--- config.mk ---
export PLATFORM = asap7
export DESIGN_NAME = pq_deq_reader
export DESIGN_NICKNAME = d
export VERILOG_FILES = /design/src/rtl/pq_pkg.sv /design/src/rtl/kv_fifo.sv /design/src/rtl/pq_deq_reader.sv
export SDC_FILE = /design/constraint.sdc
export NUM_CORES = 1
export LEC_CHECK = 0
export ABC_AREA = 1
export BUFFER_PORTS_ARGS = -buffer_cell BUFx4_ASAP7_75t_R
export CELL_PAD_IN_SITES_DETAIL_PLACEMENT = 0
export CELL_PAD_IN_SITES_GLOBAL_PLACEMENT = 2
export CORE_MARGIN = 1.2
export CORE_UTILIZATION = 35
export CORNER = TC
export CTS_CLUSTER_DIAMETER = 8
export CTS_CLUSTER_SIZE = 28
export DETAILED_ROUTE_END_ITERATION = 8
export GPL_TIMING_DRIVEN = 0
export PLACE_DENSITY_LB_ADDON = 0.25
export SYNTH_ARGS = -nofsm -noshare
export SYNTH_HDL_FRONTEND = slang
export SYNTH_HIERARCHICAL = 1
export SYNTH_MINIMUM_KEEP_SIZE = 0
export SYNTH_SLANG_ARGS = --single-unit
--- constraint.sdc ---
# times in ps, capacitances in fF
create_clock -name clk -period 760 [get_ports clk]
set_clock_uncertainty 20 [all_clocks]
set_input_delay 76 -clock clk [delete_from_list [all_inputs] [get_ports clk]]
set_output_delay 76 -clock clk [all_outputs]
set_load 5 [all_outputs]
--- src/rtl/pq_pkg.sv ---
// Shared types for the register-array priority queue and its read-side engine.
package pq_pkg;

  localparam int unsigned KEY_W = 16;
  localparam int unsigned VAL_W = 16;

  localparam logic [KEY_W-1:0] KEY0 = '0;
  localparam logic [VAL_W-1:0] VAL0 = '0;

  typedef struct packed {
    logic [KEY_W-1:0] key;
    logic [VAL_W-1:0] val;
  } kv_t;

  typedef enum logic [1:0] {
    IDLE,
    POP,
    SETTLE
  } rd_state_t;

  function automatic kv_t kv_null();
    kv_t kv;
    kv.key = KEY0;
    kv.val = VAL0;
    return kv;
  endfunction

endpackage

--- src/rtl/kv_fifo.sv ---
// DEPTH-entry key/value FIFO; storage is cleared to the null item on reset.
module kv_fifo
  import pq_pkg::*;
#(
  parameter int unsigned DEPTH = 4
) (
  input  logic                   clk,
  input  logic                   rst_n,
  input  logic                   wr_en_i,
  input  kv_t                    wr_kv_i,
  input  logic                   rd_en_i,
  output kv_t                    rd_kv_o,
  output logic [$clog2(DEPTH):0] count_o
);

  localparam int unsigned PTR_W = $clog2(DEPTH);
  localparam int unsigned CNT_W = PTR_W + 1;

  kv_t              mem_q [DEPTH];
  logic [PTR_W-1:0] wptr_q, wptr_d;
  logic [PTR_W-1:0] rptr_q, rptr_d;
  logic [CNT_W-1:0] cnt_q, cnt_d;
  logic             do_wr, do_rd;

  always_comb begin
    do_wr  = wr_en_i && (cnt_q != CNT_W'(DEPTH));
    do_rd  = rd_en_i && (cnt_q != '0);
    wptr_d = wptr_q;
    rptr_d = rptr_q;
    cnt_d  = cnt_q;
    // DEPTH is a power of two, so pointer overflow is the modulo wrap
    if (do_wr) wptr_d = wptr_q + PTR_W'(1);
    if (do_rd) rptr_d = rptr_q + PTR_W'(1);
    case ({do_wr, do_rd})
      2'b10:   cnt_d = cnt_q + CNT_W'(1);
      2'b01:   cnt_d = cnt_q - CNT_W'(1);
      default: cnt_d = cnt_q;
    endcase
  end

  always_ff @(posedge clk or negedge rst_n) begin
    if (!rst_n) begin
      wptr_q <= '0;
      rptr_q <= '0;
      cnt_q  <= '0;
      for (int unsigned i = 0; i < DEPTH; i++) begin
        mem_q[i] <= kv_null();
      end
    end else begin
      wptr_q <= wptr_d;
      rptr_q <= rptr_d;
      cnt_q  <= cnt_d;
      if (do_wr) mem_q[wptr_q] <= wr_kv_i;
    end
  end

  assign rd_kv_o = mem_q[rptr_q];
  assign count_o = cnt_q;

endmodule

--- src/rtl/pq_deq_reader.sv ---
// Pops PQ items into a local FIFO while space exists and streams them out.
// Optional PQ_RD_STATS_EN adds saturating pop_total / stall_cycles counters.
module pq_deq_reader
  import pq_pkg::kv_t, pq_pkg::rd_state_t;
#(
  parameter int unsigned DEPTH  = 4,
  parameter int unsigned SETTLE = 1
) (
  input  logic                   clk,
  input  logic                   rst_n,
  input  logic                   en,
  input  logic                   pq_empty,
  input  logic                   pq_busy,
  input  kv_t                    pq_kvo,
  output logic                   pq_deq,
  output logic                   out_valid,
  input  logic                   out_ready,
  output kv_t                    out_kv,
  output logic [$clog2(DEPTH):0] count
`ifdef PQ_RD_STATS_EN
  ,
  output logic [31:0]            pop_total,
  output logic [31:0]            stall_cycles
`endif
);

  localparam int unsigned CNT_W = $clog2(DEPTH) + 1;

  rd_state_t        state_q, state_d;
  logic [1:0]       settle_q, settle_d;
  logic             inflight, space, start, fifo_rd;
  logic [CNT_W-1:0] fifo_count;

  always_comb begin
    state_d  = state_q;
    settle_d = settle_q;
    pq_deq   = 1'b0;
    inflight = (state_q == pq_pkg::POP);
    space    = (32'(fifo_count) + 32'(inflight)) < DEPTH;
    start    = en && !pq_empty && !pq_busy && space;
    case (state_q)
      pq_pkg::IDLE: begin
        if (start) state_d = pq_pkg::POP;
      end
      pq_pkg::POP: begin
        pq_deq   = 1'b1;
        settle_d = '0;
        state_d  = pq_pkg::SETTLE;
      end
      pq_pkg::SETTLE: begin
        // Hold off for SETTLE cycles, then also wait out any PQ busy period
        if (settle_q < 2'(SETTLE - 1)) settle_d = settle_q + 2'd1;
        else if (!pq_busy)             state_d  = pq_pkg::IDLE;
      end
      default: state_d = pq_pkg::IDLE;
    endcase
  end

  always_ff @(posedge clk or negedge rst_n) begin
    if (!rst_n) begin
      state_q  <= pq_pkg::IDLE;
      settle_q <= '0;
    end else begin
      state_q  <= state_d;
      settle_q <= settle_d;
    end
  end

  assign out_valid = (fifo_count != '0);
  assign fifo_rd   = out_valid && out_ready;
  assign count     = fifo_count;

  kv_fifo #(
    .DEPTH (DEPTH)
  ) u_fifo (
    .clk     (clk),
    .rst_n   (rst_n),
    .wr_en_i (pq_deq),
    .wr_kv_i (pq_kvo),
    .rd_en_i (fifo_rd),
    .rd_kv_o (out_kv),
    .count_o (fifo_count)
  );

`ifdef PQ_RD_STATS_EN
  logic [31:0] pop_total_q, stall_cycles_q;

  always_ff @(posedge clk or negedge rst_n) begin
    if (!rst_n) begin
      pop_total_q    <= '0;
      stall_cycles_q <= '0;
    end else begin
      if (pq_deq && (pop_total_q != '1))
        pop_total_q <= pop_total_q + 32'd1;
      if (out_valid && !out_ready && (stall_cycles_q != '1))
        stall_cycles_q <= stall_cycles_q + 32'd1;
    end
  end

  assign pop_total    = pop_total_q;
  assign stall_cycles = stall_cycles_q;
`endif

endmodule

==> results of run 1 <==
## registers in the layout, indices dropped and copies added (netlist names)
signal and flops:
state_q 2, u_fifo/count_o 3, u_fifo/mem_q 128, u_fifo/rptr_q 2, u_fifo/wptr_q 2
## routing by layer
layer  vias up  track usage, %
M7           -               0
M6           0               0
M5           0           1.867
M4          51           2.110
M3         424           17.06
M2        4742           21.89
M1        3024               -
## per-stage QoR
stage	instances	power [mW]	util [%]
floorplan	913	1.018	-
global placement	1115	1.207	41.45
detailed placement	1117	1.209	41.74
CTS	1185	1.412	44.17
global route	1187	1.455	44.22
finish	1187	1.405	44.22
## cells in the mapped netlist
library cell,n
AO21x1,256
INVx2,2
INVx1,43
OAI21x1,4
INVx3,1
OR2x2,1
NAND2x1,106
OR4x1,64
AOI21x1,8
BUFx6f,15
XOR2x2,6
NOR3x1,1
NOR2x2,4
NAND2x2,1
BUFx2,54
AND2x2,1
DFFASRHQNx1,137
TIEHIx1,2
NOR2x1,72
## how the worst max path moves through the flow
stage                       from           endpoint  slack (ps)  cells after the start
2_1_floorplan  u_fifo/count_o[0]  u_fifo/count_o[1]         445                      7
3_3_place_gp    u_fifo/rptr_q[0]          out_kv[6]         411                      7
3_5_place_dp    u_fifo/rptr_q[0]          out_kv[6]         412                      7
4_1_cts         u_fifo/rptr_q[0]          out_kv[6]         319                      7
5_1_grt         u_fifo/rptr_q[0]          out_kv[6]         308                      7
6_report        u_fifo/rptr_q[0]          out_kv[6]         323                      7
## cell type report
class                           instances  area [um2]  area share (%)
Multi-Input combinational cell        524       47.92           35.85
Clock inverter                         13       1.196          0.8943
Tie cell                              137       5.992           4.482
Inverter                               46       2.070           1.549
Timing Repair Buffer                  114       11.20           8.376
Clock buffer                           19       3.514           2.628
Tap cell                              128       3.732           2.792
Sequential cell                       137       51.93           38.85
Buffer                                 69       6.124           4.581
## power groups by stage
stage	logic (mW)	registers [mW]	clock network, mW
CTS	0.770	0.440	0.202
global placement	0.762	0.445	0
floorplan	0.582	0.436	0
detailed placement	0.765	0.445	0
global route	0.800	0.447	0.208
finish	0.766	0.440	0.199
## cell usage in the layout, fill, tap and decap left out, types with 2 or more instances in the layout
master       instances
BUFx4               75
INVx2                2
BUFx2               94
INVx3                5
BUFx24               2
NOR2x2               4
NAND2x1            106
XOR2x2               6
BUFx10              16
DFFASRHQNx1        137
OAI21x1              4
BUFx6f              15
TIEHIx1            137
AO21x1             256
INVx1               43
AOI21x1              8
OR4x1               64
INVx4                2
NOR2x1              72
INVx5                6
## kinds of logic (layout without fill, tap and decap cells)
family / after synthesis / after routing
buf+inv: 115 / 261
xor+xnor: 6 / 6
simple gates: 250 / 250
flops: 137 / 137
other cells: 2 / 137
compound gates: 268 / 268
## worst min-delay path: stages
cell and delay, ps:
BUFx2 15, BUFx4 24, NAND2x1 11, OAI21x1 9
## repair_timing
| item | CTS | global route |
|---|---|---|
| setup endpoints to repair | 0 | 0 |
| hold buffers | 36 | 2 |
| endpoints found under the hold margin | 93 | 1 |
==> reports/qor.yml, run 1 <==
critical_path:
  r2r_start: "state_q[1]"
  crit_buf_inv: 4
  path_delay_family: "buffers and inverters"
  crit_chain: "BUFx2, INVx1, BUFx2, AO21x1, AO21x1, NAND2x1, BUFx4"
  critical_path_arrival_ps: 341
  crit_path_end_kind: "primary output"
  slowest_delay_ps: 54
  critPathSlowestCell: "DFFASRHQNx1"
  r2r-end: "u_fifo/mem_q[55]"
  start_kind: "flip-flop"
  critPathMaxFanout: 10
  reg2regPathDepth: 7
  critPathKind: "flip-flop to primary output"
  r2r_setup_slack_ps: 444
  cp_data_required_time_ps: 664
grt:
  grt.total_usage_pct: 8.803
  gr-total-overflow: 0
  grt_pass1_vias: 7527
  grt_pass1_wl_um: 4360
  grt_max_degree: 56
yosys:
  yosys_warnings: 33
  synthXorXnorAreaFrac_pct: 0.8898
  ys_types: 19
  synth_compound_area_share_pct: 22.00
  syn_area_um2: 108.1
  synth_seq_cells: 137
  ys_seq_area_share_pct: 48.02
  yosys.area_share.simple_pct: 21.42
  synth_fa_ha_area_share_pct: 0
  syn-instance-count: 778
  synth_area_leaders: "DFFASRHQNx1 48%, AO21x1 21%, NAND2x1 8.6%"
  yosys.area.top_type_share_pct: 48.02
  synth.largest_area_cell: "DFFASRHQNx1"
  syn_area_per_cell_um2: 0.1390
  synth_comb_area_leader: "compound AO/OA/AOI/OAI gates"
clock_network:
  cts_resized: 0
  clock_latency_ps: 87
  clock_path_buffers: 2
  htreeDepth: 4
  postCtsSetupRepairBufs: 0
  clkTransAtPathRegs_ps: 18
  ctsRootBufferMaster: "BUFx4"
  clock-sinks: 137
  numCtsBuffers: 17
  cts_tree: "built"
pwr:
  peakVddDrop_uv: 2575
  power_per_cell_area_mw_per_mm2: 10510
  p_int_mw: 0.8233
  clock_power_share_pct: 14.2
  switching_share_pct: 41.38
  power.switching_mw: 0.5812
  p_comb_share_pct: 54.5
  p_leak_nw: 90.70
  power.share.sequential_pct: 31.3
job:
  cap_violations: 0
route:
  first_pass_iters: 3
  wl_per_cell_um: 2.447
  vias: 8241
  via_per_inst: 6.943
  wl_m2_um: 1275
  m4WireLength_um: 197
  drtIter0Drc: 185
  route.top_layer_used: "M5"
  drtAntennaViolNets: 0
  wirelength_um: 2904
  drc: 0
  wl_m3_um: 1372
sta:
  setup_viol: 0
  setup_tns_ps: 0
  hold_viol_final: 0
  hold_ws_ps: 13.99
  max_freq_ghz: 2.289
  worst_pin_slew_ps: 93.90
  final.period_utilization_pct: 57.48
  period_minus_slack_ps: 436.9
  slew_headroom_pct: 70.66
  setup_ws_ps: 323.1
  rsz0062_at_grt: "no"
  slew_violations: 0
floorplanning:
  core_area_um2: 302.3
  die_h_um: 19.98
  rows: 64
  io_pins: 75
  start_util_pct: 35.77
  die_w_um: 19.98
  die_area_um2: 399.1
worst_hold_path:
  hold_path_depth: 4
  hp-class: "input port to flip-flop"
  hold_path_end: "state_q[1]"
  hp-start: "pq_busy"
final_layout:
  final_area_um2: 133.7
  nFillCells: 1639
  nNetsFinal: 1084
  drive_above_1_share_pct: 21.81
  area_growth_pct: 23.62
  diodes: 0
placement:
  dp_slack_ps: 411.5
  placed_area_um2: 126.2
  hpwl_um: 1959
  io_buffers: 74
  gp_congestion: 0.5457
outcome:
  status: "finished clean"
Note: power is estimated with default switching activity, not from simulation.
==> run 2, diff against run 1 <==
==> constraint.sdc (replaced) <==
# times in ps, capacitances in fF
create_clock -name clk -period 390 [get_ports clk]
set_clock_uncertainty 20 [all_clocks]
set_input_delay 39 -clock clk [delete_from_list [all_inputs] [get_ports clk]]
set_output_delay 39 -clock clk [all_outputs]
set_load 5 [all_outputs]
==> reports/qor.yml, run 2 (synthesis results as in run 1) <==
placement:
  hpwl_um: 1959  # unchanged
  io_buffers: 74  # unchanged
  gp_congestion: 0.5457  # unchanged
  dp_slack_ps: 78.02  # -333.5 ps
grt:
  grt_pass1_wl_um: 4527  # +3.8%
  gr-total-overflow: 0  # unchanged
  grt_pass1_vias: 8076  # +7.3%
  grt_max_degree: 56  # unchanged
  grt.total_usage_pct: 9.070  # +0.27 points
sta:
  max_freq_ghz: 2.667
  period_minus_slack_ps: 374.9
  final.period_utilization_pct: 96.14
  setup_viol: 0  # unchanged
  worst_pin_slew_ps: 131.9  # +37.99 ps
  slew_violations: 0  # unchanged
  setup_ws_ps: 15.06  # -308.1 ps
  slew_headroom_pct: 58.79  # -12 points
  hold_viol_final: 0  # unchanged
route:
  wl_m2_um: 1283  # +0.63%
  via_per_inst: 6.758  # -2.7%
  m4WireLength_um: 200  # +1.5%
  wl_m3_um: 1430  # +4.2%
  drc: 0  # unchanged
  vias: 8711  # +5.7%
  wl_per_cell_um: 2.309  # -5.6%
  drtIter0Drc: 167  # -9.7%
  first_pass_iters: 3  # unchanged
  wirelength_um: 2976  # +2.5%
  drtAntennaViolNets: 0  # unchanged
clock_network:
  postCtsSetupRepairBufs: 0  # unchanged
  numCtsBuffers: 17  # unchanged
  clock_latency_ps: 87  # about the same
  htreeDepth: 4  # unchanged
  ctsRootBufferMaster: "BUFx4"
  cts_tree: "built"
  clkTransAtPathRegs_ps: 16  # -2 ps
  clock_path_buffers: 2  # unchanged
  clock-sinks: 137  # unchanged
final_layout:
  final_core_util_pct: 46.83  # +2.6 points
  largest_register_ffs: 128  # unchanged
  diodes: 0  # unchanged
  nNetsFinal: 1186  # +9.4%
  mostFrequentLayoutCell: "AO21x1"
  regArea_um2: 51.93  # unchanged
  top_register: "u_fifo/mem_q"
  nFillCells: 1674  # +2.1%
  layout_common_cells: "256 x AO21x1, 183 x BUFx2, 137 x DFFASRHQNx1, 137 x TIEHIx1, 106 x NAND2x1"
  drive_above_1_share_pct: 28.77  # +7.0 points
  multiInputGateArea_um2: 47.92  # unchanged
  area_growth_pct: 30.93
outcome:
  status: "finished clean"
pwr:
  power_per_cell_area_mw_per_mm2: 19920  # +90%
  p_leak_nw: 99.23  # +9.4%
  power.switching_mw: 1.154  # +99%
  clock_power_share_pct: 13.8  # -0.4 points
  p_int_mw: 1.667  # +100%
  power.share.sequential_pct: 30.4  # -0.9 points
  switching_share_pct: 40.90  # -0.47 points
  p_comb_share_pct: 55.8  # +1.3 points
  peakVddDrop_uv: 5110  # +98%
floorplanning:
  die_area_um2: 399.1  # unchanged
  start_util_pct: 35.77  # unchanged
  core_area_um2: 302.3  # unchanged
  die_h_um: 19.98  # unchanged
  io_pins: 75  # unchanged
  die_w_um: 19.98  # unchanged
  rows: 64  # unchanged
critical_path:
  start_kind: "flip-flop"
  cp_data_required_time_ps: 331  # -333 ps
  critPathKind: "flip-flop to primary output"
  critPathMaxFanout: 10  # unchanged
  r2r_setup_slack_ps: 57  # -387 ps
  crit_path_end_kind: "primary output"
  critical_path_arrival_ps: 316  # -25 ps
worst_hold_path:
  hp-class: "input port to flip-flop"
job:
  cap_violations: 0  # unchanged
-- run 2: power groups by stage --
stage               logic (mW)  clock network [mW]  registers, mW
finish                    1.57               0.389          0.858
detailed placement        1.49                   0          0.867
global placement          1.49                   0          0.867
floorplan                 1.13                   0          0.850
global route              1.64               0.407          0.872
CTS                       1.57               0.394          0.857
-- run 2: critical path: stages, from the launching register on --
cell	delay, ps
DFFASRHQNx1	61
BUFx3	35
BUFx4f	34
AO21x1	26
AO21x1	24
NAND2x1	16
BUFx4	32
-- run 2: through the flow --
stage / power (mW) / instance area (um2) / hold WS, ps / TNS (ps) / std cells
after floorplan: 1.984 / 114.0 / -2.163 / 0 / 913
after global placement: 2.353 / 125.3 / 44.66 / 0 / 1115
after detailed placement: 2.357 / 126.2 / 39.51 / 0 / 1117
after CTS: 2.821 / 141.1 / 0.03958 / -25.63 / 1287
after global routing: 2.922 / 141.6 / 3.580 / -0.09698 / 1289
final: 2.820 / 141.6 / 7.181 / 0 / 1289
-- run 2: final timing paths --
kind	start	end	depth (start not counted)
min in group asynchronous	rst_n	u_fifo/mem_q[26]	5
max in group asynchronous	rst_n	u_fifo/mem_q[99]	5
setup / recovery	u_fifo/rptr_q[1]	out_kv[6]	6
hold reg to reg	state_q[1]	state_q[1]	1
hold / removal	out_ready	u_fifo/count_o[2]	7
setup reg to reg	state_q[1]	u_fifo/mem_q[51]	8
-- run 2: routing by layer --
layer  GRT usage (%)  vias up  share of wire (%)
M1                 -     3228                  -
M2             22.23     4997                 43
M3             18.03      434                 48
M4             1.947       52                6.7
M5             1.907        0                2.1
M6                 0        0                  0
M7                 0        -                  0
-- run 2: final cells by class --
type	count	area share [%]
tap	128	2.636
clock buffer	19	2.482
buffer	69	4.644
sequential	137	36.68
inverter	46	1.473
clock inverter	13	0.8444
multi-input combinational	524	33.85
timing repair buffer	216	13.16
tie	137	4.232
-- run 2: repair_timing --
item,CTS,global route
gates resized for setup,9,14
setup endpoints to repair,30,30
gates cloned,0,0
hold buffers,138,2
endpoints found under the hold margin,160,3
==> run 3, diff against run 2 <==
--- a/config.mk
+++ b/config.mk
@@ -17,6 +17,7 @@
 export DETAILED_ROUTE_END_ITERATION = 8
 export GPL_TIMING_DRIVEN = 0
 export PLACE_DENSITY_LB_ADDON = 0.25
+export SETUP_SLACK_MARGIN = 50.0
 export SYNTH_ARGS = -nofsm -noshare
 export SYNTH_HDL_FRONTEND = slang
 export SYNTH_HIERARCHICAL = 1
==> reports/qor.yml, run 3 (synthesis results as in run 1) <==
final_layout:
  mostFrequentLayoutCell: "AO21x1"
  largest_register_ffs: 128  # unchanged
  nNetsFinal: 1195  # +0.76%
  diodes: 0  # unchanged
  fin_cells: 1298  # +0.70%
  area_growth_pct: 34.06
  final_area_um2: 145.0  # +2.4%
  layout_common_cells: "256 x AO21x1, 174 x BUFx2, 137 x DFFASRHQNx1, 137 x TIEHIx1, 106 x NAND2x1"
  top_register: "u_fifo/mem_q"
  drive_above_1_share_pct: 29.32  # +0.55 points
  nFillCells: 1651  # -1.4%
sta:
  worst_pin_slew_ps: 132.4  # +0.5582 ps
  hold_viol_final: 0  # unchanged
  hold_ws_ps: 7.104  # -0.07782 ps
  period_minus_slack_ps: 365.6  # -9.336 ps
  slew_headroom_pct: 58.61  # -0.17 points
  max_freq_ghz: 2.735  # +2.6%
  setup_viol: 0  # unchanged
  setup_tns_ps: 0  # unchanged
  final.period_utilization_pct: 93.74  # -2.4 points
  slew_violations: 0  # unchanged
  rsz0062_at_grt: "yes"
placement:
  placed_area_um2: 126.2  # unchanged
  io_buffers: 74  # unchanged
  gp_congestion: 0.5457  # unchanged
  hpwl_um: 1959  # unchanged
  place_inst: 1117  # unchanged
floorplanning:
  die_h_um: 19.98  # unchanged
  start_util_pct: 35.77  # unchanged
  die_area_um2: 399.1  # unchanged
  die_w_um: 19.98  # unchanged
  rows: 64  # unchanged
  io_pins: 75  # unchanged
  core_area_um2: 302.3  # unchanged
clock_network:
  clock_latency_ps: 86  # about the same
  htreeDepth: 4  # unchanged
  cts_tree: "built"
  clock_path_buffers: 2  # unchanged
  clock-sinks: 137  # unchanged
  clkTransAtPathRegs_ps: 16  # about the same
  ctsRootBufferMaster: "BUFx4"
  numCtsBuffers: 17  # unchanged
grt:
  gr-total-overflow: 0  # unchanged
  grt_pass1_wl_um: 4578  # +1.1%
  grt_pass1_vias: 8130  # +0.67%
  grt.total_usage_pct: 9.180  # +0.11 points
  grt_max_degree: 56  # unchanged
route:
  wl_m3_um: 1454  # +1.7%
  wl_m2_um: 1341  # +4.5%
  first_pass_iters: 3  # unchanged
  m4WireLength_um: 191  # -4.5%
  via_per_inst: 6.720  # -0.56%
  vias: 8723  # +0.14%
  wirelength_um: 3050  # +2.5%
  drtAntennaViolNets: 0  # unchanged
  drtIter0Drc: 163  # -2.4%
  drc: 0  # unchanged
  wl_per_cell_um: 2.350  # +1.8%
worst_hold_path:
  hold_path_depth: 7  # unchanged
  hp-class: "input port to flip-flop"
critical_path:
  critical_path_arrival_ps: 307  # -9 ps
  critPathKind: "flip-flop to primary output"
  start_kind: "flip-flop"
  cp_data_required_time_ps: 331  # about the same
  critPathMaxFanout: 8  # -2
  crit_path_end_kind: "primary output"
  reg2regPathDepth: 9  # +1
pwr:
  power_per_cell_area_mw_per_mm2: 20600  # +3.4%
  total_power_mw: 2.986  # +5.9%
  peakVddDrop_uv: 5918  # +16%
  p_leak_nw: 105.2  # +6.0%
outcome:
  status: "finished clean"
job:
  cap_violations: 0  # unchanged
[run 3: cell type report]
cell class | instances | area [um2] | area share, %
plain buffers | 69 | 7.625 | 5.260
multi-input cells | 524 | 47.92 | 33.06
flip-flops and latches | 137 | 51.93 | 35.82
repair buffers | 225 | 20.95 | 14.45
inverters | 46 | 2.100 | 1.448
well taps | 128 | 3.732 | 2.575
tie cells | 137 | 5.992 | 4.134
clock buffers | 19 | 3.514 | 2.424
clock inverters | 13 | 1.196 | 0.8247
[run 3: routing by layer]
layer  GRT usage, %  part of all wire, %  vias up
M1                -                    -     3246
M2            22.40                   44     4999
M3            18.28                   48      425
M4            2.024                  6.3       53
M5            1.947                  2.1        0
M6                0                    0        0
M7                0                    0        -
[run 3: what timing repair did]
action | CTS | global route
gates resized for setup | 113 | 8
endpoints found under the setup margin | 32 | 45
hold buffers | 138 | 2
pin swaps | 22 | 1
cloned | 3 | 2
setup buffers | 4 | 0
hold endpoints to repair | 160 | 3
[run 3: final timing paths]
check | from | endpoint | slack (ps)
setup / recovery | u_fifo/rptr_q[1] | out_kv[21] | 24
hold reg to reg | state_q[1] | state_q[1] | 45
min in group asynchronous | rst_n | u_fifo/mem_q[55] | 9
setup reg to reg | state_q[1] | u_fifo/mem_q[41] | 64
hold / removal | out_ready | u_fifo/count_o[2] | 7
max in group asynchronous | rst_n | u_fifo/mem_q[99] | 277
[run 3: critical path, cell delays in order, from the launching register on]
cell and delay, ps:
DFFASRHQNx1 61, BUFx3 27, BUFx12f 22, BUFx4f 25, AO21x1 22, AO21x1 24
NAND2x1 14, BUFx6f 21
[run 3: where the power goes]
part / switching, mW / leakage [nW] / total [mW] / internal [mW]
clock: 0.187 / 6.60 / 0.389 / 0.201
sequential: 0.140 / 23.8 / 0.859 / 0.719
combinational: 0.872 / 74.8 / 1.74 / 0.866
total: 1.20 / 105 / 2.99 / 1.79
[run 3: through the flow]
stage,utilization [%],setup WS (ps)
after detailed placement,41.74,78.02
after global placement,41.45,77.97
after global routing,47.95,11.12
after floorplan,-,75.39
final,47.95,24.40
after CTS,47.80,22.86
